### src/rtl/reg_bank_pkg.sv
// Shared types and width helpers for the register bank.
// Imported by the bank top and its byte-merge sub-module.
package reg_bank_pkg;

    typedef enum logic [0:0] {
        StIdle  = 1'b0,
        StClear = 1'b1
    } state_e;

    localparam int unsigned BYTE_W = 8;

    // Index width for a bank of nregs entries; never below one bit.
    function automatic int unsigned addr_w(input int unsigned nregs);
        return (nregs > 1) ? $clog2(nregs) : 1;
    endfunction

    // Number of byte lanes covered by the write enables.
    function automatic int unsigned be_w(input int unsigned data_w);
        return data_w / BYTE_W;
    endfunction

endpackage

### src/rtl/reg_bank_be_merge.sv
// Combinational byte-enable merge: lanes with be_i set take new_i, the rest keep old_i.
// Shared by the write path and both read-bypass paths.
module be_merge
    import reg_bank_pkg::*;
#(
    parameter int unsigned DATA_W = 32
) (
    input  logic [DATA_W-1:0]         old_i,
    input  logic [DATA_W-1:0]         new_i,
    input  logic [be_w(DATA_W)-1:0]   be_i,
    output logic [DATA_W-1:0]         merged_o
);

    always_comb begin
        merged_o = old_i;
        for (int i = 0; i < int'(be_w(DATA_W)); i++) begin
            if (be_i[i]) begin
                merged_o[i*BYTE_W +: BYTE_W] = new_i[i*BYTE_W +: BYTE_W];
            end
        end
    end

endmodule

### src/rtl/reg_bank.sv
// Architectural register file: one byte-masked write port, two bypassed read ports,
// optional hardwired-zero register 0 and a one-register-per-cycle bulk-clear sequencer.
module reg_bank
    import reg_bank_pkg::*;
#(
    parameter int unsigned DATA_W   = 32,
    parameter int unsigned NREGS    = 16,
    parameter int unsigned ADDR_W   = addr_w(NREGS),
    parameter bit          ZERO_REG = 1'b1
) (
    input  logic                      clk,
    input  logic                      rst,
    input  logic                      wr_valid,
    output logic                      wr_ready,
    input  logic [ADDR_W-1:0]         wr_addr,
    input  logic [DATA_W-1:0]         wr_data,
    input  logic [be_w(DATA_W)-1:0]   wr_be,
    input  logic [ADDR_W-1:0]         rd_addr_a,
    input  logic [ADDR_W-1:0]         rd_addr_b,
    output logic [DATA_W-1:0]         rd_data_a,
    output logic [DATA_W-1:0]         rd_data_b,
    input  logic                      clr_req,
    output logic                      busy
);

    state_e              state_q, state_d;
    logic [ADDR_W-1:0]   clr_idx_q, clr_idx_d;
    logic [DATA_W-1:0]   regs_q [NREGS];
    logic [DATA_W-1:0]   regs_d [NREGS];

    logic                wr_fire;
    logic                wr_zero;
    logic [DATA_W-1:0]   wr_merged;
    logic [DATA_W-1:0]   byp_a;
    logic [DATA_W-1:0]   byp_b;

    assign wr_fire = wr_valid && (state_q == StIdle);
    assign wr_zero = ZERO_REG && (wr_addr == '0);

    be_merge #(
        .DATA_W (DATA_W)
    ) u_wr_merge (
        .old_i    (regs_q[wr_addr]),
        .new_i    (wr_data),
        .be_i     (wr_be),
        .merged_o (wr_merged)
    );

    be_merge #(
        .DATA_W (DATA_W)
    ) u_byp_a_merge (
        .old_i    (regs_q[rd_addr_a]),
        .new_i    (wr_data),
        .be_i     (wr_be),
        .merged_o (byp_a)
    );

    be_merge #(
        .DATA_W (DATA_W)
    ) u_byp_b_merge (
        .old_i    (regs_q[rd_addr_b]),
        .new_i    (wr_data),
        .be_i     (wr_be),
        .merged_o (byp_b)
    );

    always_ff @(posedge clk) begin
        if (rst) begin
            state_q   <= StIdle;
            clr_idx_q <= '0;
        end else begin
            state_q   <= state_d;
            clr_idx_q <= clr_idx_d;
        end
    end

    always_comb begin
        state_d   = state_q;
        clr_idx_d = clr_idx_q;
        unique case (state_q)
            StIdle: begin
                if (clr_req) begin
                    state_d   = StClear;
                    clr_idx_d = '0;
                end
            end
            StClear: begin
                clr_idx_d = clr_idx_q + ADDR_W'(1);
                if (clr_idx_q == ADDR_W'(NREGS - 1)) begin
                    state_d = StIdle;
                end
            end
            default: state_d = StIdle;
        endcase
    end

    always_comb begin
        wr_ready = (state_q == StIdle);
        busy     = (state_q == StClear);
    end

    always_ff @(posedge clk) begin
        if (rst) begin
            regs_q <= '{default: '0};
        end else begin
            regs_q <= regs_d;
        end
    end

    // A write and clr_req in the same idle cycle both land: the write now, the clear after.
    always_comb begin
        regs_d = regs_q;
        if (wr_fire && !wr_zero) begin
            regs_d[wr_addr] = wr_merged;
        end
        if (state_q == StClear) begin
            regs_d[clr_idx_q] = '0;
        end
    end

    always_comb begin
        if (ZERO_REG && (rd_addr_a == '0)) begin
            rd_data_a = '0;
        end else if (wr_fire && (wr_addr == rd_addr_a)) begin
            rd_data_a = byp_a;
        end else begin
            rd_data_a = regs_q[rd_addr_a];
        end

        if (ZERO_REG && (rd_addr_b == '0)) begin
            rd_data_b = '0;
        end else if (wr_fire && (wr_addr == rd_addr_b)) begin
            rd_data_b = byp_b;
        end else begin
            rd_data_b = regs_q[rd_addr_b];
        end
    end

endmodule

### config.mk
export PLATFORM = ihp-sg13g2
export DESIGN_NAME = reg_bank
export DESIGN_NICKNAME = d
export VERILOG_FILES = /design/src/rtl/reg_bank_pkg.sv /design/src/rtl/reg_bank_be_merge.sv /design/src/rtl/reg_bank.sv
export SDC_FILE = /design/constraint.sdc
export NUM_CORES = 1
export LEC_CHECK = 0
export ABC_AREA = 1
export BUFFER_PORTS_ARGS = -buffer_cell sg13g2_buf_1
export CAP_MARGIN = 20
export CELL_PAD_IN_SITES_DETAIL_PLACEMENT = 1
export CELL_PAD_IN_SITES_GLOBAL_PLACEMENT = 1
export CORE_MARGIN = 24
export CORE_UTILIZATION = 45
export CTS_CLUSTER_DIAMETER = 40
export DETAILED_ROUTE_END_ITERATION = 8
export PLACE_DENSITY_LB_ADDON = 0.1
export SYNTH_ARGS = -nofsm -noshare
export SYNTH_HDL_FRONTEND = slang
export SYNTH_HIERARCHICAL = 1
export SYNTH_SLANG_ARGS = --single-unit
### constraint.sdc
create_clock -name clk -period 2.7 [get_ports clk]
set_clock_uncertainty 0.15 [all_clocks]
set_input_delay 0.54 -clock clk [delete_from_list [all_inputs] [get_ports clk]]
set_output_delay 0.54 -clock clk [all_outputs]
set_load 0.02 [all_outputs]
### ihp-sg13g2_excerpts/config.mk
# Some lines of ihp-sg13g2/config.mk
# The design's config.mk overrides what is set with ?=.
export DONT_USE_CELLS += \
sg13g2_lgcp_1 \
sg13g2_sighold \
sg13g2_slgcp_1 \
sg13g2_dfrbp_2
export IO_PLACER_V ?= Metal2
export IO_PLACER_H ?= Metal3
export CORE_MARGIN ?= 17.5
export PLACE_DENSITY ?= 0.65
export MIN_ROUTING_LAYER    ?= Metal2
export MAX_ROUTING_LAYER    ?= Metal5
### ihp-sg13g2_excerpts/tech.lef
# Some lines of ihp-sg13g2/lef/sg13g2_tech.lef
LAYER Metal1
  TYPE ROUTING ;
  DIRECTION HORIZONTAL ;
  PITCH 0.42 ;
  WIDTH 0.16 ;
END Metal1
LAYER Metal2
  TYPE ROUTING ;
  DIRECTION VERTICAL ;
  PITCH 0.48 ;
  WIDTH 0.20 ;
END Metal2
LAYER Metal3
  TYPE ROUTING ;
  DIRECTION HORIZONTAL ;
  PITCH 0.42 ;
  WIDTH 0.20 ;
END Metal3
LAYER Metal4
  TYPE ROUTING ;
  DIRECTION VERTICAL ;
  PITCH 0.48 ;
  WIDTH 0.20 ;
END Metal4
LAYER Metal5
  TYPE ROUTING ;
  DIRECTION HORIZONTAL ;
  PITCH 0.42 ;
  WIDTH 0.20 ;
END Metal5
# Some lines of ihp-sg13g2/lef/sg13g2_stdcell.lef
SITE CoreSite
  CLASS CORE ;
  SIZE 0.48 BY 3.78 ;
END CoreSite
### ihp-sg13g2_excerpts/setRC.tcl
# Some lines of ihp-sg13g2/setRC.tcl
# Resistance in kohm and capacitance in pF, per um of wire. Final timing uses extracted values instead.
set_layer_rc -layer Metal2 -resistance 2.53519E-03 -capacitance 1.69121E-04
set_layer_rc -layer Metal3 -resistance 1.54329E-03 -capacitance 1.82832E-04
set_layer_rc -layer Metal4 -resistance 6.31424E-04 -capacitance 1.66454E-04
set_layer_rc -layer Metal5 -resistance 6.84051E-04 -capacitance 8.57431E-05
set_wire_rc -signal -resistance 2.07259E-03 -capacitance 1.73072E-04
set_wire_rc -clock -resistance 2.48603E-03 -capacitance 1.44812E-04
### ihp-sg13g2_excerpts/cells.lib
/* Excerpt of the cell library that the flow read, with its values unchanged. Cells: for some kinds
   of gate, the type with the most instances after synthesis of the first run. Some cells of the
   worst setup path after layout of the first run are included. Some of that path's arcs have their
   delay table, with only the index points near the path's slews and loads. The other tables are
   samples, cut to their first index points. Other cells, attributes and tables are omitted. */
/* ihp-sg13g2/lib/sg13g2_stdcell_typ_1p20V_25C.lib */
library (sg13g2_stdcell_typ_1p20V_25C) {
  delay_model : table_lookup;
  capacitive_load_unit (1,pf);
  leakage_power_unit : "1pW";
  time_unit : "1ns";
  voltage_unit : "1V";
  nom_temperature : 25;
  nom_voltage : 1.2;
  operating_conditions (sg13g2_stdcell_typ_1p20V_25C) {
    process : 1;
    temperature : 25;
    voltage : 1.2;
  }
  lu_table_template (TIMING_DELAY_7x7ds1) {
    variable_1 : input_net_transition;
    variable_2 : total_output_net_capacitance;
  }
  power_lut_template (passive_POWER_7x1ds1) {
    variable_1 : input_transition_time;
  }
  cell (sg13g2_a21oi_1) {
    area : 9.072;
    cell_leakage_power : 114.477;
    pin (Y) {
      direction : "output";
      function : "!((A1*A2)+B1)";
      max_capacitance : 0.3;
      timing () {
        related_pin : "A2";
        timing_sense : negative_unate;
        timing_type : combinational;
        cell_rise (TIMING_DELAY_7x7ds1) {
          index_1 ("0.0186, 0.0966");
          index_2 ("0.001, 0.0234");
          values ( \
            "0.0549455, 0.186451", \
            "0.0831245, 0.219637" \
          );
        }
      }
    }
    pin (A1) {
      direction : "input";
      capacitance : 0.00301392;
    }
    pin (A2) {
      direction : "input";
      capacitance : 0.00304949;
    }
    pin (B1) {
      direction : "input";
      capacitance : 0.00287829;
    }
  }
  cell (sg13g2_buf_2) {
    area : 9.072;
    pin (X) {
      direction : "output";
      function : "A";
      max_capacitance : 0.6;
      timing () {
        related_pin : "A";
        timing_sense : positive_unate;
        timing_type : combinational;
        cell_rise (TIMING_DELAY_7x7ds1) {
          index_1 ("0.0186, 0.0966");
          index_2 ("0.001, 0.0468");
          values ( \
            "0.0560683, 0.126202", \
            "0.0935084, 0.164723" \
          );
        }
      }
    }
    pin (A) {
      direction : "input";
      capacitance : 0.00261926;
    }
  }
  cell (sg13g2_dfrbpq_1) {
    area : 48.9888;
    cell_leakage_power : 510.516;
    pin (Q) {
      direction : "output";
      function : "IQ";
      max_capacitance : 0.3;
    }
    pin (CLK) {
      direction : "input";
      capacitance : 0.00276968;
      internal_power () {
        rise_power (passive_POWER_7x1ds1) {
          index_1 ("0.0186, 0.0966, 0.174");
          values ( \
            "0.0110468, 0.0106605, 0.0106869" \
          );
        }
      }
    }
    pin (D) {
      direction : "input";
      capacitance : 0.00141962;
    }
    pin (RESET_B) {
      direction : "input";
      capacitance : 0.00508666;
    }
    ff (IQ,IQN) {
      clear : "RESET_B'";
      clocked_on : "CLK";
      next_state : "D";
    }
  }
  cell (sg13g2_nand2_1) {
    area : 7.2576;
    cell_leakage_power : 81.2456;
    pin (Y) {
      direction : "output";
      function : "!(A*B)";
      max_capacitance : 0.3;
    }
    pin (A) {
      direction : "input";
      capacitance : 0.00288593;
    }
    pin (B) {
      direction : "input";
      capacitance : 0.00297812;
    }
  }
  cell (sg13g2_nand2_2) {
    area : 10.8864;
    pin (Y) {
      direction : "output";
      function : "!(A*B)";
      max_capacitance : 0.6;
      timing () {
        related_pin : "A";
        timing_sense : negative_unate;
        timing_type : combinational;
        cell_fall (TIMING_DELAY_7x7ds1) {
          index_1 ("0.0186, 0.0966");
          index_2 ("0.001, 0.0468");
          values ( \
            "0.027759, 0.128487", \
            "0.0486642, 0.169885" \
          );
        }
      }
    }
    pin (A) {
      direction : "input";
      capacitance : 0.00559162;
    }
    pin (B) {
      direction : "input";
      capacitance : 0.00571313;
    }
  }
  cell (sg13g2_nor2_1) {
    area : 7.2576;
    pin (Y) {
      direction : "output";
      function : "!(A+B)";
      max_capacitance : 0.3;
      timing () {
        related_pin : "A";
        timing_sense : negative_unate;
        timing_type : combinational;
        cell_fall (TIMING_DELAY_7x7ds1) {
          index_1 ("0.0186, 0.0966");
          index_2 ("0.001, 0.0234");
          values ( \
            "0.025147, 0.0766595", \
            "0.0514367, 0.123247" \
          );
        }
      }
    }
    pin (A) {
      direction : "input";
      capacitance : 0.00304068;
    }
    pin (B) {
      direction : "input";
      capacitance : 0.00291906;
    }
  }
  cell (sg13g2_o21ai_1) {
    area : 9.072;
    cell_leakage_power : 126.64;
    pin (Y) {
      direction : "output";
      function : "!((A1+A2)*B1)";
      max_capacitance : 0.3;
    }
    pin (A1) {
      direction : "input";
      capacitance : 0.00337155;
    }
    pin (A2) {
      direction : "input";
      capacitance : 0.0033406;
    }
    pin (B1) {
      direction : "input";
      capacitance : 0.00320963;
    }
  }
}
# Yosys cells after proc, flatten, opt, wreduce, memory -nomap -nowiden
# Index checks and enable logic that the tools add are counted.
# W data, S select, Z words.
# totals
ff_bits,517
latch_bits,0
mem_bits_rw,0
romBits,0
inputBits,52
out_inout_bits,66
word_cells,83
memories,0
# classes
addsub,1
n_mul,0
div_mod_pow,0
order_cmp,6
n_eq_ne,4
n_shift,0
muxes,37
n_bitwise,7
n_reduce_logical,10
# ops
op,n
$mux W512,2
$and A512 B512 Y512,1
$bwmux W512,1
$not A512 Y512,1
$bmux W32 S4,3
$mux W32,12
$demux W32 S4,2
$mux W8,12
$ge A5 B5 Y1 const B,4
$not A4 Y5,4
$logic_not A4 Y1,3
$lt A5 B1 Y1 const B,2
$eq A4 B4 Y1,2
$pmux W4 S2,1
$logic_and A1 B1 Y1,6
$add A4 B1 Y4 const B,1
$eq A4 B4 Y1 const B,1
$mux W4,1
$mux W1,2
$ne A2 B1 Y1 const B,1
$pmux W1 S2,1
$logic_not A1 Y1,1
$not A1 Y1,1

# Depth between registers and ports, before layout
# Gate-level depths: netlist of the first run.
# depth
word_depth,9
depth_mapped,17
depth_no_buf,13

# By module
# Netlist of the first run, hierarchy kept.
# modules_own_cells
mod,n_inst,cells_per_inst,area_per_inst_um2,seq_area_each_um2
reg_bank,1,5414,70710.1,25327.2
be_merge,3,104,1248.3,0.0

# Worst setup path before layout of the first run
# Ideal clock, no wire load.
# synth_path
kind,in2out
start,input rd_addr_a[0]
end,output rd_data_a[11]
arrival_ns,1.605
t_required_ns,2.010
path_slack_ns,0.405
stages,17
n_path_buf,5
path_cell_list,buf_16 -> inv_4 -> buf_16 -> nand2_2 -> buf_16 -> buf_16 -> buf_16 -> a21oi_2 -> a21oi_2 -> nand2_1 -> nand2_1 -> nand2_2 -> nand2_2 -> nand2_2 -> inv_1 -> a21oi_1 -> nor2b_1
# synth_between
elab_chain_len,7
elab_cells_between_ends,10
classes_between,eq/ne: 1; mux: 6; bitwise: 1; reduce/logical: 2
# synth_rtl
item,line_no,source
"start, declared",reg_bank.sv:18,"input logic [ADDR_W-1:0] rd_addr_a,"
$not A4 Y5 (implied by the code),reg_bank.sv:52,".old_i (regs_q[rd_addr_a]),"
$bmux W32 S4,reg_bank.sv:52,
$mux W32 (implied by the code) (2 in series),reg_bank.sv:52,
$mux W8,reg_bank_be_merge.sv:17,if (be_i[i]) begin
via byp_a[11],reg_bank.sv:34,logic [DATA_W-1:0] byp_a;
$mux W32,reg_bank.sv:124,end else if (wr_fire && (wr_addr == rd_addr_a)) begin
$mux W32,reg_bank.sv:122,if (ZERO_REG && (rd_addr_a == '0)) begin
"end, declared",reg_bank.sv:20,"output logic [DATA_W-1:0] rd_data_a,"
# The timed path passes the listed nets, and every way through them passes these cells. The select of a mux whose other input is x is not followed.

# Worst setup path after layout of the first run
# layout_path
start,input rd_addr_a[1]
end,output rd_data_a[4]
# Same word-level chain as after synthesis.

# Cells and area after synthesis of the first run, for the excerpt's cell types
# synth_cell_usage
lib_cell,n,area_um2
nand2_1,988,7170.5
a21oi_1,837,7593.3
o21ai_1,610,5533.9
dfrbpq_1,517,25327.2
nor2_1,331,2402.3
nand2_2,242,2634.5
buf_2,105,952.6
other types (23),2096,22840.8
total,5726,74455.0

# Worst setup path after layout of the first run, arc by arc
# With extracted wires. A load is pins plus wire; the timer also models wire resistance, so a delay can differ from the table's value at that load.
# layout_launch
kind,in2out
input_arrival_ns,0.5400
# layout_path_arcs
lib_cell,arc,edges,wire_delay_in_ns,input_transition_ns,fanout,load_pF,arc_delay_ns,t_out_ns
buf_1,A to X,fall to fall,0.0000,0.0001,1,0.0093,0.0652,0.6052
buf_8,A to X,fall to fall,0.0001,0.0371,3,0.0789,0.0970,0.7023
inv_16,A to Y,fall to rise,0.0044,0.0456,5,0.0485,0.0338,0.7404
nand2_2,A to Y,rise to fall,0.0010,0.0254,2,0.0247,0.0825,0.8239
buf_8,A to X,fall to fall,0.0004,0.0846,8,0.1272,0.1374,0.9617
buf_8,A to X,fall to fall,0.0034,0.0651,8,0.0869,0.1146,1.0798
buf_8,A to X,fall to fall,0.0027,0.0485,7,0.0572,0.0960,1.1784
nor2_1,B to Y,fall to rise,0.0015,0.0368,1,0.0093,0.0911,1.2710
nor2_1,A to Y,rise to fall,0.0001,0.0962,1,0.0112,0.0839,1.3550
a21oi_2,A1 to Y,fall to rise,0.0001,0.0573,1,0.0129,0.0911,1.4462
nor2_2,A to Y,rise to fall,0.0002,0.0868,1,0.0089,0.0601,1.5066
nand2_2,B to Y,fall to rise,0.0001,0.0369,2,0.0142,0.0504,1.5570
nand2_2,B to Y,rise to fall,0.0003,0.0435,1,0.0062,0.0529,1.6102
nand2_2,A to Y,fall to rise,0.0000,0.0339,1,0.0049,0.0301,1.6403
inv_1,A to Y,rise to fall,0.0000,0.0328,1,0.0070,0.0387,1.6790
a21oi_1,A2 to Y,fall to rise,0.0001,0.0295,1,0.0062,0.0893,1.7684
nor2b_1,B_N to Y,rise to rise,0.0000,0.0933,1,0.0039,0.1208,1.8893
buf_2,A to X,rise to rise,0.0000,0.0506,1,0.0260,0.1097,1.9990
# layout_capture
arrival_ns,1.9994
t_required_ns,2.0100
path_slack_ns,0.0106

==> metrics.md, run 1 <==
| Metric | Value |
|---|---|
| Outcome | finished, violations left |
| Failing checks | max-fanout violations |
| GPL Wtd Cong | 0.579 |
| Die ar. | slightly above 200000 µm² |
| Num rows | around 110 |
| Setup TNS | 0 ns |
| Clk slew on worst S/H paths | around 0.020 ns |
| Vias/cell | approximately 6.5 |
| Unrepaired setup endpoints after global routing | true |
| Routed Wire Length | roughly 280 mm |
| Critical Path Sink Type | primary output |
| Worst-Skew Late Latency | 0.42 ns |
| Setup slack after layout | around 0.011 ns |
| Simple-gate share of the synthesized area | between 20% and 30% |
| Final worst path period share | between 90 and 100% |
| GR Overflow Total | 0 |
| Max_cap viols | 0 |
| Die width | 455 µm |
| Synth warn | 6 |
| Post-synth top area share | between 30% and 40% |
| Hold WC Path Type | reg2reg |
| Ports | approximately 120 |
| Lkg Pwr | between 4000 and 5000 nW |
| Fin. max-slew vios | 0 |
| First-pass GRT wire length | approximately 400 mm |
| Mux cell area share after synthesis | 0% |
| Initial Utilization | between 40% and 50% |
| Crit-path max cell delay | around 0.14 ns |
| Area contributors post-synth | dfrbpq_1 34%, a21oi_1 10%, nand2_1 9.6% |
| Core Footprint | between 150000 and 200000 µm² |
| Ant diodes | 0 |
| Post-Syn Instances | 5726 |
| Chip Height | between 400 and 500 µm |
| Fmax | about 0.37 GHz |
| Pwr Total | between 20 and 30 mW |
| Post-synth cell types | 30 |
| Commonest cells after routing, fill and taps aside | 942 x nand2_1, 786 x a21oi_1, 610 x o21ai_1 |
| Crit-path slowest cell | buf_8 |
| Dpl hpwl | about 220 mm |
| Count of final hold-check violations | 0 |
| TritonRoute pass-1 iters | 5 |
| Seq cells post-synth | between 500 and 600 |
| Least-Margin Pin Slew | ~0.72 ns |
| Largest family of logic cells by synthesized area | simple AND/OR/NAND/NOR gates |
| PwrDens | between 300 and 400 nW/µm² |
| Final worst path period need | ~2.7 ns |
| Via count of the first global-routing pass | between 40000 and 50000 |
| First DRT Iteration DRCs | between 4000 and 5000 |
| Xor/xnor cell area share of the yosys netlist | 0.0585% |
| NumNets Final | 7068 |
| Largest net degree at the start of global routing | 17 |
| Clock Path Buffers | 4 |
| Vias | about 46000 |
| Avg Inst Size Synth | about 13 µm² |
| Final core occ | between 50 and 60% |
| Endpoints failing setup | 0 |
| P&R area growth vs syn | 26.1% |
| Synth Cell Area | approximately 74000 µm² |
| Compound-cell area share of the yosys netlist | approximately 22% |
| Slew margin rel. | between 70 and 80% |
| Yosys top cell by area | dfrbpq_1 |
| Worst path bufs/invs | 8 |
| CTS Sinks | slightly above 500 |
| Total GRT Usage | around 17% |
| Pins over their fanout limit | 1 |
| Cells after DPL | around 7000 |
| Average routed wire per standard cell | between 30 and 40 µm |
| Crit path DAT | 2.00 ns |
| Dpl ws | -0.666 ns |
| Tap cells | 0 |
| Crit path max-delay family | buffers and inverters |
| Register area share after synthesis | 34.0% |
| Initial antenna violation count | 1 |
| CP startpoint kind | input port |
| Critical Path RT | between 2 and 2.5 ns |
| CTS root buf | buf_16 |
| Number of port buffers | approximately 120 |
| TritonCTS clock tree | done |
| Share of cells above drive strength 1 | 19.6% |
| Commonest non-fill, non-tap cell in the layout | nand2_1 |
| DRC Markers | 0 |
| Non-Filler Instances | around 7100 |
| Number of H-tree levels | 5 |
| Crit-path max FO | 8 |
| Worst setup path class | in2out |
| CTS Buf Count | 190 |
| Maximum vdd drop | approximately 12000 µV |
| Post-route ant nets | 0 |
| CP cell instances | buf_1 -> buf_8 -> inv_16 -> nand2_2 -> buf_8 -> buf_8 -> buf_8 -> nor2_1 -> nor2_1 -> a21oi_2 -> nor2_2 -> nand2_2 -> nand2_2 -> nand2_2 -> inv_1 -> a21oi_1 -> nor2b_1 -> buf_2 |
==> flip-flops by register name (all words and copies together), names as in the netlist <==
name,count
regs_q,512
busy,1
clr_idx_q,4
==> logic make-up (layout without fill, tap and decap cells) <==
logic type | count (synthesis) | count (layout)
AO/OA/AOI/OAI | 1748 | 1748
XOR/XNOR | 3 | 3
buffers and inverters | 1114 | 1999
flip-flops | 517 | 517
AND/OR/NAND/NOR | 2343 | 2343
other | 1 | 517
==> synth_stat cells (all sizes together) <==
cell	number
dfrbpq	517
tiehi	1
nor2b	160
nor3	98
inv	539
nor2	345
or2	32
nand2b	153
buf	575
nand2	1230
xnor2	3
nand3	323
a21oi	880
and2	1
o21ai	610
nor4	1
a22oi	258
==> metrics by stage <==
stage / area, µm² / hold WS, ns
after global placement: 80300 / 0.156
after global routing: 93900 / 0.152
final: 93900 / 0.170
after CTS: 91600 / 0.143
after detailed placement: 80400 / 0.158
after floorplan: 78200 / 0.133
==> repair_timing <==
action                                  4_1_cts  5_1_grt
endpoints found under the setup margin       57       64
cloned                                        0        0
hold buffers                                  0        0
setup buffers                                 9       20
hold endpoints to repair                      0        0
gates resized for setup                     189      325
pin swaps                                    19       90
==> final cells by class <==
class,count,area [µm²]
Fill cell,11600,69000
Clock inverter,80,561
Timing Repair Buffer,1157,14100
Multi-Input combinational cell,4094,36900
Sequential cell,517,25300
Clock buffer,223,9770
Tie cell,517,3750
Inverter,539,3480
==> power by group <==
group	internal, mW	total, mW	switching, mW
logic	1.17	3.15	1.98
clock network	11.7	15.9	4.17
registers	10.5	10.6	0.0766
==> metal layers <==
layer   GRT usage (%)  wire (µm)  vias up
Metal1              -          -    21400
Metal2           39.9     130000    22400
Metal3           27.2     124000     2509
Metal4           1.25      22900       69
Metal5          0.125       1310        -
==> path summary, 6_finish.rpt <==
check / start / end / slack (ns) / cells after the start
setup / recovery: rd_addr_a[1] / rd_data_a[4] / 0.01 / 18
hold / removal: regs_q[485]$_SDFF_PP0_ / regs_q[485]$_SDFF_PP0_ / 0.17 / 2
setup reg to reg: busy$_SDFF_PP0_ / regs_q[370]$_SDFF_PP0_ / 0.70 / 10
hold reg to reg: regs_q[485]$_SDFF_PP0_ / regs_q[485]$_SDFF_PP0_ / 0.17 / 2
==> worst min-delay path, stage by stage (launching register included) <==
cell and delay, ns:
dfrbpq_1 0.17, inv_1 0.06, nor3_1 0.05
Note: power is estimated with default switching activity, not from simulation.
==> run 2, diff against run 1 <==
- CORE_ASPECT_RATIO: unset -> 1.4
- clock period: 2.7 -> 2.8 ns (I/O delays scaled with it)
==> run 2 against run 1 <==
The run still ends with max-fanout violations unresolved. Largest cell class unchanged. Final area shrank 3.7%. Sequential share of layout area grew 1.0 points. First-iteration DRC count shrank 1.7%. Via count shrank 1.5%. Cell count shrank 2.0%. Combinational power shrank 9.8%. Sequential power shrank 4%. Die area grew 0.27%. Critical endpoint is now rd_data_a[20]. Global-route usage grew 0.074 points. Register-to-register slack gained 0.04 ns.
==> metrics.md, run 2 (synthesis results as in run 1) <==
| Metric | Value |
|---|---|
| WL Metal3 | 122 mm (-2.0%) |
| Via count of the first global-routing pass | 44000 (-2.0%) |
| Maximum vdd drop | 34200 µV (+180%) |
| R2r worst-path depth | 9 (-1) |
| Multi-input logic area | 36500 µm² (-1.1%) |
| Die ar. | 207000 µm² (+0.27%) |
| Outcome | finished, violations left |
| Chip Height | 529 µm (+16%) |
| Count of final hold-check violations | 0 (unchanged) |
| Pwr Total | 26.9 mW (-9.2%) |
| CTS Sinks | 517 (unchanged) |
| Total GRT Usage | 16.9% (+0.074 points) |
| Hold WS | 0.168 ns (-0.00235 ns) |
| Worst-Skew Late Latency | 0.42 ns (about the same) |
| Vias/cell | 6.56 (+0.59%) |
| Crit path DAT | 2.03 ns (+0.03 ns) |
| Die width | 392 µm (-14%) |
| Commonest non-fill, non-tap cell in the layout | nand2_1 |
| Number of port buffers | 117 (unchanged) |
| P&R area growth vs syn | 21.4% |
| Metal2 Wirelength | 131 mm (+0.39%) |
| Fin. max-slew vios | 0 (unchanged) |
| Core Footprint | 164000 µm² (+0.48%) |
| Final worst path period share | between 90% and 100% |
| Average routed wire per standard cell | 39.7 µm (+1.5%) |
| GPL Wtd Cong | 0.543 (-6.2%) |
| Largest net degree at the start of global routing | 17 (unchanged) |
| PwrDens | 297 nW/µm² (-5.7%) |
| TritonRoute pass-1 iters | 5 (unchanged) |
| Setup TNS | 0 ns (unchanged) |
| Hold depth | 2 (unchanged) |
| Clk slew on worst S/H paths | 0.02 ns (about the same) |
| Slew margin rel. | 75.2% (+3.8 points) |
| Commonest cells after routing, fill and taps aside | 975 x nand2_1, 818 x a21oi_1, 610 x o21ai_1 |
| Pins over their fanout limit | 1 (unchanged) |
| Routed Wire Length | 277 mm (-0.60%) |
| Critical Path RT | 2.09 ns (+0.08 ns) |
| Register area | 25300 µm² (about the same) |
| Final-layout fill cell count | 11800 (+2.2%) |
| Clock Path Buffers | 4 (unchanged) |
| Tap cells | 0 (unchanged) |
| Critical Path Sink Type | primary output |
| Num rows | 126 (+19%) |
| Hold WC Path Type | reg2reg |
| Max reg flops | 512 (unchanged) |
| DR WL Metal4 | 24.0 mm (+4.5%) |
| Unrepaired setup endpoints after global routing | true |
| Ant diodes | 0 (unchanged) |
| Dpl hpwl | 214 mm (-0.50%) |
| Fmax | 0.365 GHz |
| Crit-path max FO | 8 (unchanged) |
| Vias | 45800 (-1.5%) |
| Initial antenna violation count | 2 (+1) |
| Worst setup path class | in2out |
| Number of H-tree levels | 5 (unchanged) |
| Hold-fix buffers, CTS | 0 (unchanged) |
| Max_cap viols | 0 (unchanged) |
| CTS root buf | buf_16 |
| Ports | 118 (unchanged) |
| GR Overflow Total | 0 (unchanged) |
| Reg with most FFs | regs_q |
| Final worst path period need | ~2.7 ns |
| Failing checks | max-fanout violations |
| Lkg Pwr | 4480 nW (+4.7%) |
| Initial Utilization | 45.5% (-0.22 points) |
| Least-Margin Pin Slew | 0.622 ns (-0.0942 ns) |
| CP startpoint kind | input port |
| TritonCTS clock tree | done |
| Share of cells above drive strength 1 | 17.4% (-2.3 points) |
| First DRT Iteration DRCs | 4137 (-1.7%) |
| DRC Markers | 0 (unchanged) |
| Endpoints failing setup | 0 (unchanged) |
| CTS Buf Count | 162 (-15%) |
| NumNets Final | 6949 (-1.7%) |
| Post-route ant nets | 0 (unchanged) |
| First-pass GRT wire length | 386 mm (-0.69%) |
-- run 2: cell types whose count changed in the layout (fill, tap and decap cells not counted), moves of 10 or more --
cell     previous run  this run
a21oi_1           786       818
a21oi_2            94        62
buf_1             600       555
buf_16            237       199
buf_2             220       230
buf_8             232       197
inv_1             528       518
inv_2              49        29
nand2_1           942       975
nand2_2           288       255
nor2_1            312       322
nor2_2             33        23
nor2b_1            52        72
nor2b_2           108        88
-- run 2: layer usage --
layer   GRT usage (%)  part of all wire (%)  vias to the layer above
Metal5              0                  0.20                        -
Metal4           1.87                   8.6                       53
Metal3           26.9                    44                     2493
Metal2           40.2                    47                    22000
Metal1              -                     -                    21200
-- run 2: worst paths after layout --
kind | from | to | slack, ns
worst max-delay path | rd_addr_a[0] | rd_data_a[20] | 0.06
worst max register to register | busy$_SDFF_PP0_ | regs_q[82]$_SDFF_PP0_ | 0.74
worst min-delay path | clr_idx_q[0]$_SDFFE_PP0P_ | clr_idx_q[0]$_SDFFE_PP0P_ | 0.17
worst min register to register | clr_idx_q[0]$_SDFFE_PP0P_ | clr_idx_q[0]$_SDFFE_PP0P_ | 0.17
-- run 2: area by class of cell --
class | count | share of cell area (%)
tie cells | 517 | 4.15
flip-flops and latches | 517 | 28.0
multi-input cells | 4094 | 40.3
repair buffers | 1066 | 13.6
clock buffers | 199 | 9.67
clock inverters | 49 | 0.396
inverters | 539 | 3.85
-- run 2: per-stage QoR --
step / area (µm²) / instances / setup slack, ns / utilization [%]
final: 90400 / 6981 / 0.0613 / 55.2
after floorplan: 78200 / 6242 / 0.465 / -
after global placement: 80000 / 6718 / -0.0914 / 48.9
after global routing: 90400 / 6981 / -0.0361 / 55.2
after CTS: 89300 / 6970 / 0.000366 / 54.6
after detailed placement: 80000 / 6721 / -0.230 / 48.9
-- run 2: power by group --
part | total [mW] | switching [mW] | internal [mW]
Sequential | 10.2 | 0.0740 | 10.2
Clock | 13.8 | 3.73 | 10.1
Combinational | 2.84 | 1.85 | 0.991
Total | 26.9 | 5.66 | 21.2
-- run 2: what timing repair did --
item,in CTS,in global routing
resized for setup,51,205
hold endpoints to repair,0,0
pin swaps,5,26
setup buffers,1,12
endpoints found under the setup margin,46,64
-- run 2: critical path: stages --
cell and delay [ns]:
buf_1 0.07, buf_8 0.10, inv_8 0.04, nand2_2 0.06, buf_8 0.11, buf_8 0.10, buf_4 0.13, nor2_1 0.05
nor2_1 0.08, a21oi_1 0.10, nor2_1 0.12, nand2_2 0.11, nand2_2 0.05, nand2_2 0.04, inv_1 0.03, a21oi_1 0.06
nor2b_2 0.09, buf_1 0.11
==> run 3, diff against run 2 <==
- ABC_AREA: 1 -> unset
==> run 3 against run 2 <==
Cell count is 35% lower. Synthesized cell count is 40% lower. Largest cell class unchanged. The flow still finishes with violations (max-fanout violations). Setup slack better by 0.028 ns. Highest routed layer unchanged. Critical path depth is 7 lower. Combinational power is 28% lower. Sequential cell count stayed put. Fmax is 1.0% higher.
==> metrics.md, run 3 <==
| Metric | Value |
|---|---|
| Post-Syn Instances | 3444 (-40%) |
| Number of H-tree levels | 4 (-1) |
| Largest net degree at the start of global routing | 17 (unchanged) |
| Core Footprint | 164000 µm² (unchanged) |
| Crit-path slowest cell | buf_4 |
| Reg with most FFs | regs_q |
| Avg Inst Size Synth | 21.6 µm² (+66%) |
| Outcome | finished, violations left |
| Switching Fraction | 18.6% (-2.5 points) |
| NumNets Final | 4475 (-36%) |
| Ports | 118 (unchanged) |
| CTS Buf Count | 127 (-22%) |
| Maximum vdd drop | 11200 µV (-67%) |
| Final worst path period share | 96.8% (-1.0 points) |
| P_int | 19.2 mW (-9.7%) |
| Setup TNS | 0 ns (unchanged) |
| Fin. max-slew vios | 0 (unchanged) |
| Share of cells above drive strength 1 | 37.2% (+20 points) |
| Register area share after synthesis | 34.0% (about the same) |
| First DRT Iteration DRCs | 2214 (-46%) |
| P&R area growth vs syn | 12.6% |
| DP Area | 76100 µm² (-4.8%) |
| First-pass GRT wire length | 304 mm (-21%) |
| Yosys top cell by area | dfrbpq_1 |
| Commonest non-fill, non-tap cell in the layout | nand2_2 |
| Critical Path Sink Type | primary output |
| GRT busiest layer | Metal2 |
| PwrDens | 281 nW/µm² (-5.7%) |
| Synth warn | 6 (unchanged) |
| Worst setup path class | in2out |
| TritonCTS clock tree | done |
| Worst-Skew Late Latency | 0.38 ns (-0.04 ns) |
| Switching power | 4.37 mW (-23%) |
| Die ar. | 207000 µm² (about the same) |
| Critical Path RT | 2.09 ns (about the same) |
| Vias | 31600 (-31%) |
| CP most frequent cell | buf_1 |
| Fmax | 0.369 GHz (+1.0%) |
| CTS root buf | buf_16 |
| Die width | 392 µm (about the same) |
| Area contributors post-synth | dfrbpq_1 34%, mux4_1 21%, nand2_2 9.2% |
| CTS Sinks | 517 (unchanged) |
| Synth Flop Type | dfrbpq_1 |
| Failing checks | max-fanout violations |
| Hold-fix buffers, CTS | 0 (unchanged) |
| Sequential share of power | 42.9% (+4.8 points) |
| GR Overflow Total | 0 (unchanged) |
| Dpl hpwl | 174 mm (-19%) |
| Non-Filler Instances | 4526 (-35%) |
| Lkg Pwr | 5190 nW (+16%) |
| Endpoints failing setup | 0 (unchanged) |
| Metal2 Resource Use GR | 33.3% (-6.9 points) |
| Max reg flops | 512 (unchanged) |
| Post-synth cell types | 36 (+20%) |
| Cells after DPL | 4286 (-36%) |
| GPL Wtd Cong | 0.509 (-6.2%) |
| Total GRT Usage | 13.4% (-3.5 points) |
| Tap cells | 0 (unchanged) |
| Count of final hold-check violations | 0 (unchanged) |
| Clock Path Buffers | 3 (-1) |
| Initial Utilization | 45.5% (about the same) |
| Via count of the first global-routing pass | 32000 (-27%) |
| Crit path DAT | 2.00 ns (-0.03 ns) |
| CP cell instances | buf_1 -> nor2b_2 -> buf_2 -> buf_4 -> a22oi_1 -> and2_1 -> inv_1 -> mux2_1 -> nand4_1 -> o21ai_1 -> buf_1 |
| Final-layout fill cell count | 10200 (-13%) |
| Average routed wire per standard cell | 48.2 µm (+21%) |
| Post-route ant nets | 0 (unchanged) |
| Initial antenna violation count | 4 (+2) |
| Pins over their fanout limit | 4 (+3) |
| Synth top cells by count | 632 x nand2_2, 517 x dfrbpq_1, 416 x mux4_1 |
| Number of port buffers | 117 (unchanged) |
| Least-Margin Pin Slew | 0.577 ns (-0.0442 ns) |
| Vias/cell | 6.99 (+6.6%) |
| Hold WC Path Type | reg2reg |
| Max_cap viols | 0 (unchanged) |
| Metal4 Use GR | 1.40% (-0.46 points) |
| Crit-path max FO | 8 (unchanged) |
| Clock share of power | 48.4% (-2.9 points) |
| Routed Wire Length | 218 mm (-21%) |
| Metal2 Wirelength | 113 mm (-14%) |
| Clk slew on worst S/H paths | 0.02 ns (about the same) |
| Synth Cell Area | 74500 µm² (about the same) |
| Seq cells post-synth | 517 (unchanged) |
| Cell with the most instances after synthesis | nand2_2 |
| Unrepaired setup endpoints after global routing | true |
| Grt Metal3 use | 20.2% (-6.7 points) |
| TritonRoute pass-1 iters | 5 (unchanged) |
| CP startpoint kind | input port |
| Num rows | 126 (unchanged) |
| Pwr Total | 23.5 mW (-12%) |
| Chip Height | 529 µm (about the same) |
| DRC Markers | 0 (unchanged) |
| DR WL Metal4 | 13.7 mm (-43%) |
| Final core occ | 51.2% (-4.0 points) |
| Crit-path max cell delay | 0.20 ns (+0.07 ns) |
| Final worst path period need | 2.71 ns (-0.0282 ns) |
| WL Metal3 | 91.6 mm (-25%) |
| Commonest cells after routing, fill and taps aside | 632 x nand2_2, 517 x dfrbpq_1, 517 x tiehi |
| Cell area after layout | 83900 µm² (-7.2%) |
| Comb pwr share | 8.7% (-1.9 points) |
| Post-synth top area share | 34.0% (about the same) |
| Slew margin rel. | 77.0% (+1.8 points) |
## run 3: changes by cell type in the layout (fill, tap and decap cells not counted), moves of 152 or more
cell	previous run	this run
a21oi_1	818	75
nand3_1	323	0
nand2b_1	152	0
buf_1	555	396
nand2_2	255	632
a21oi_2	62	411
nand2_1	975	331
inv_1	518	80
nor2_1	322	4
o21ai_1	610	66
mux4_1	0	416
## run 3: what timing repair did
| item | 4_1_cts | 5_1_grt |
|---|---|---|
| gates cloned | 0 | 0 |
| setup buffers | 5 | 3 |
| pin swaps | 3 | 4 |
| gates resized for setup | 9 | 26 |
| endpoints found under the setup margin | 40 | 33 |
## run 3: critical path, delay by kind of cell
kind	cells	cell delay (ns)
AOI/OAI and AO/OA	2	0.19
buffers and inverters	5	0.73
muxes	1	0.11
and+or+nand+nor	3	0.41
## run 3: per-layer routing
metal | up-vias | share of wire (%)
Metal1 | 14800 | -
Metal2 | 15600 | 52
Metal3 | 1181 | 42
Metal4 | 25 | 6.3
Metal5 | - | 0.096
## run 3: per-stage QoR
| step | worst slack (ns) | hold slack, ns |
|---|---|---|
| final | 0.0895 | 0.153 |
| after global routing | -0.0202 | 0.155 |
| after CTS | 0.0116 | 0.146 |
| after detailed placement | -0.274 | 0.144 |
| after global placement | -0.117 | 0.135 |
| after floorplan | 0.609 | 0.124 |
## run 3: path summary, 6_finish.rpt
check | slack, ns | to | start | depth (start not counted)
setup / recovery | 0.09 | rd_data_a[14] | rd_addr_a[3] | 11
hold / removal | 0.15 | regs_q[507]$_SDFF_PP0_ | regs_q[507]$_SDFF_PP0_ | 1
setup reg to reg | 0.63 | regs_q[230]$_SDFF_PP0_ | busy$_SDFF_PP0_ | 6
hold reg to reg | 0.15 | regs_q[507]$_SDFF_PP0_ | regs_q[507]$_SDFF_PP0_ | 1
## run 3: cell type report
cell class	instances	area, µm²	share of cell area [%]
Antenna cell	15	81.6	0.0974
Clock buffer	166	7050	8.41
Clock inverter	51	383	0.457
Inverter	67	372	0.444
Multi-Input combinational cell	2411	38300	45.7
Sequential cell	517	25300	30.2
Tie cell	517	3750	4.47
Timing Repair Buffer	782	8550	10.2
## run 3: logic make-up after synthesis
logic type,synth area share (%)
AND/OR/NAND/NOR,15.8
multiplexers,23.6
buffers and inverters,14.5
flip-flops,34.0
other,0.00974
AO/OA/AOI/OAI,11.9
XOR/XNOR,0.156
## run 3: power by group through the flow
stage	clock network [mW]	logic, mW	registers (mW)
after floorplan	0	1.69	10.2
final	11.4	2.05	10.1
after global routing	11.7	2.15	10.1
after detailed placement	0	2.02	10.2
after global placement	0	1.99	10.2
after CTS	11.4	2.03	10.1
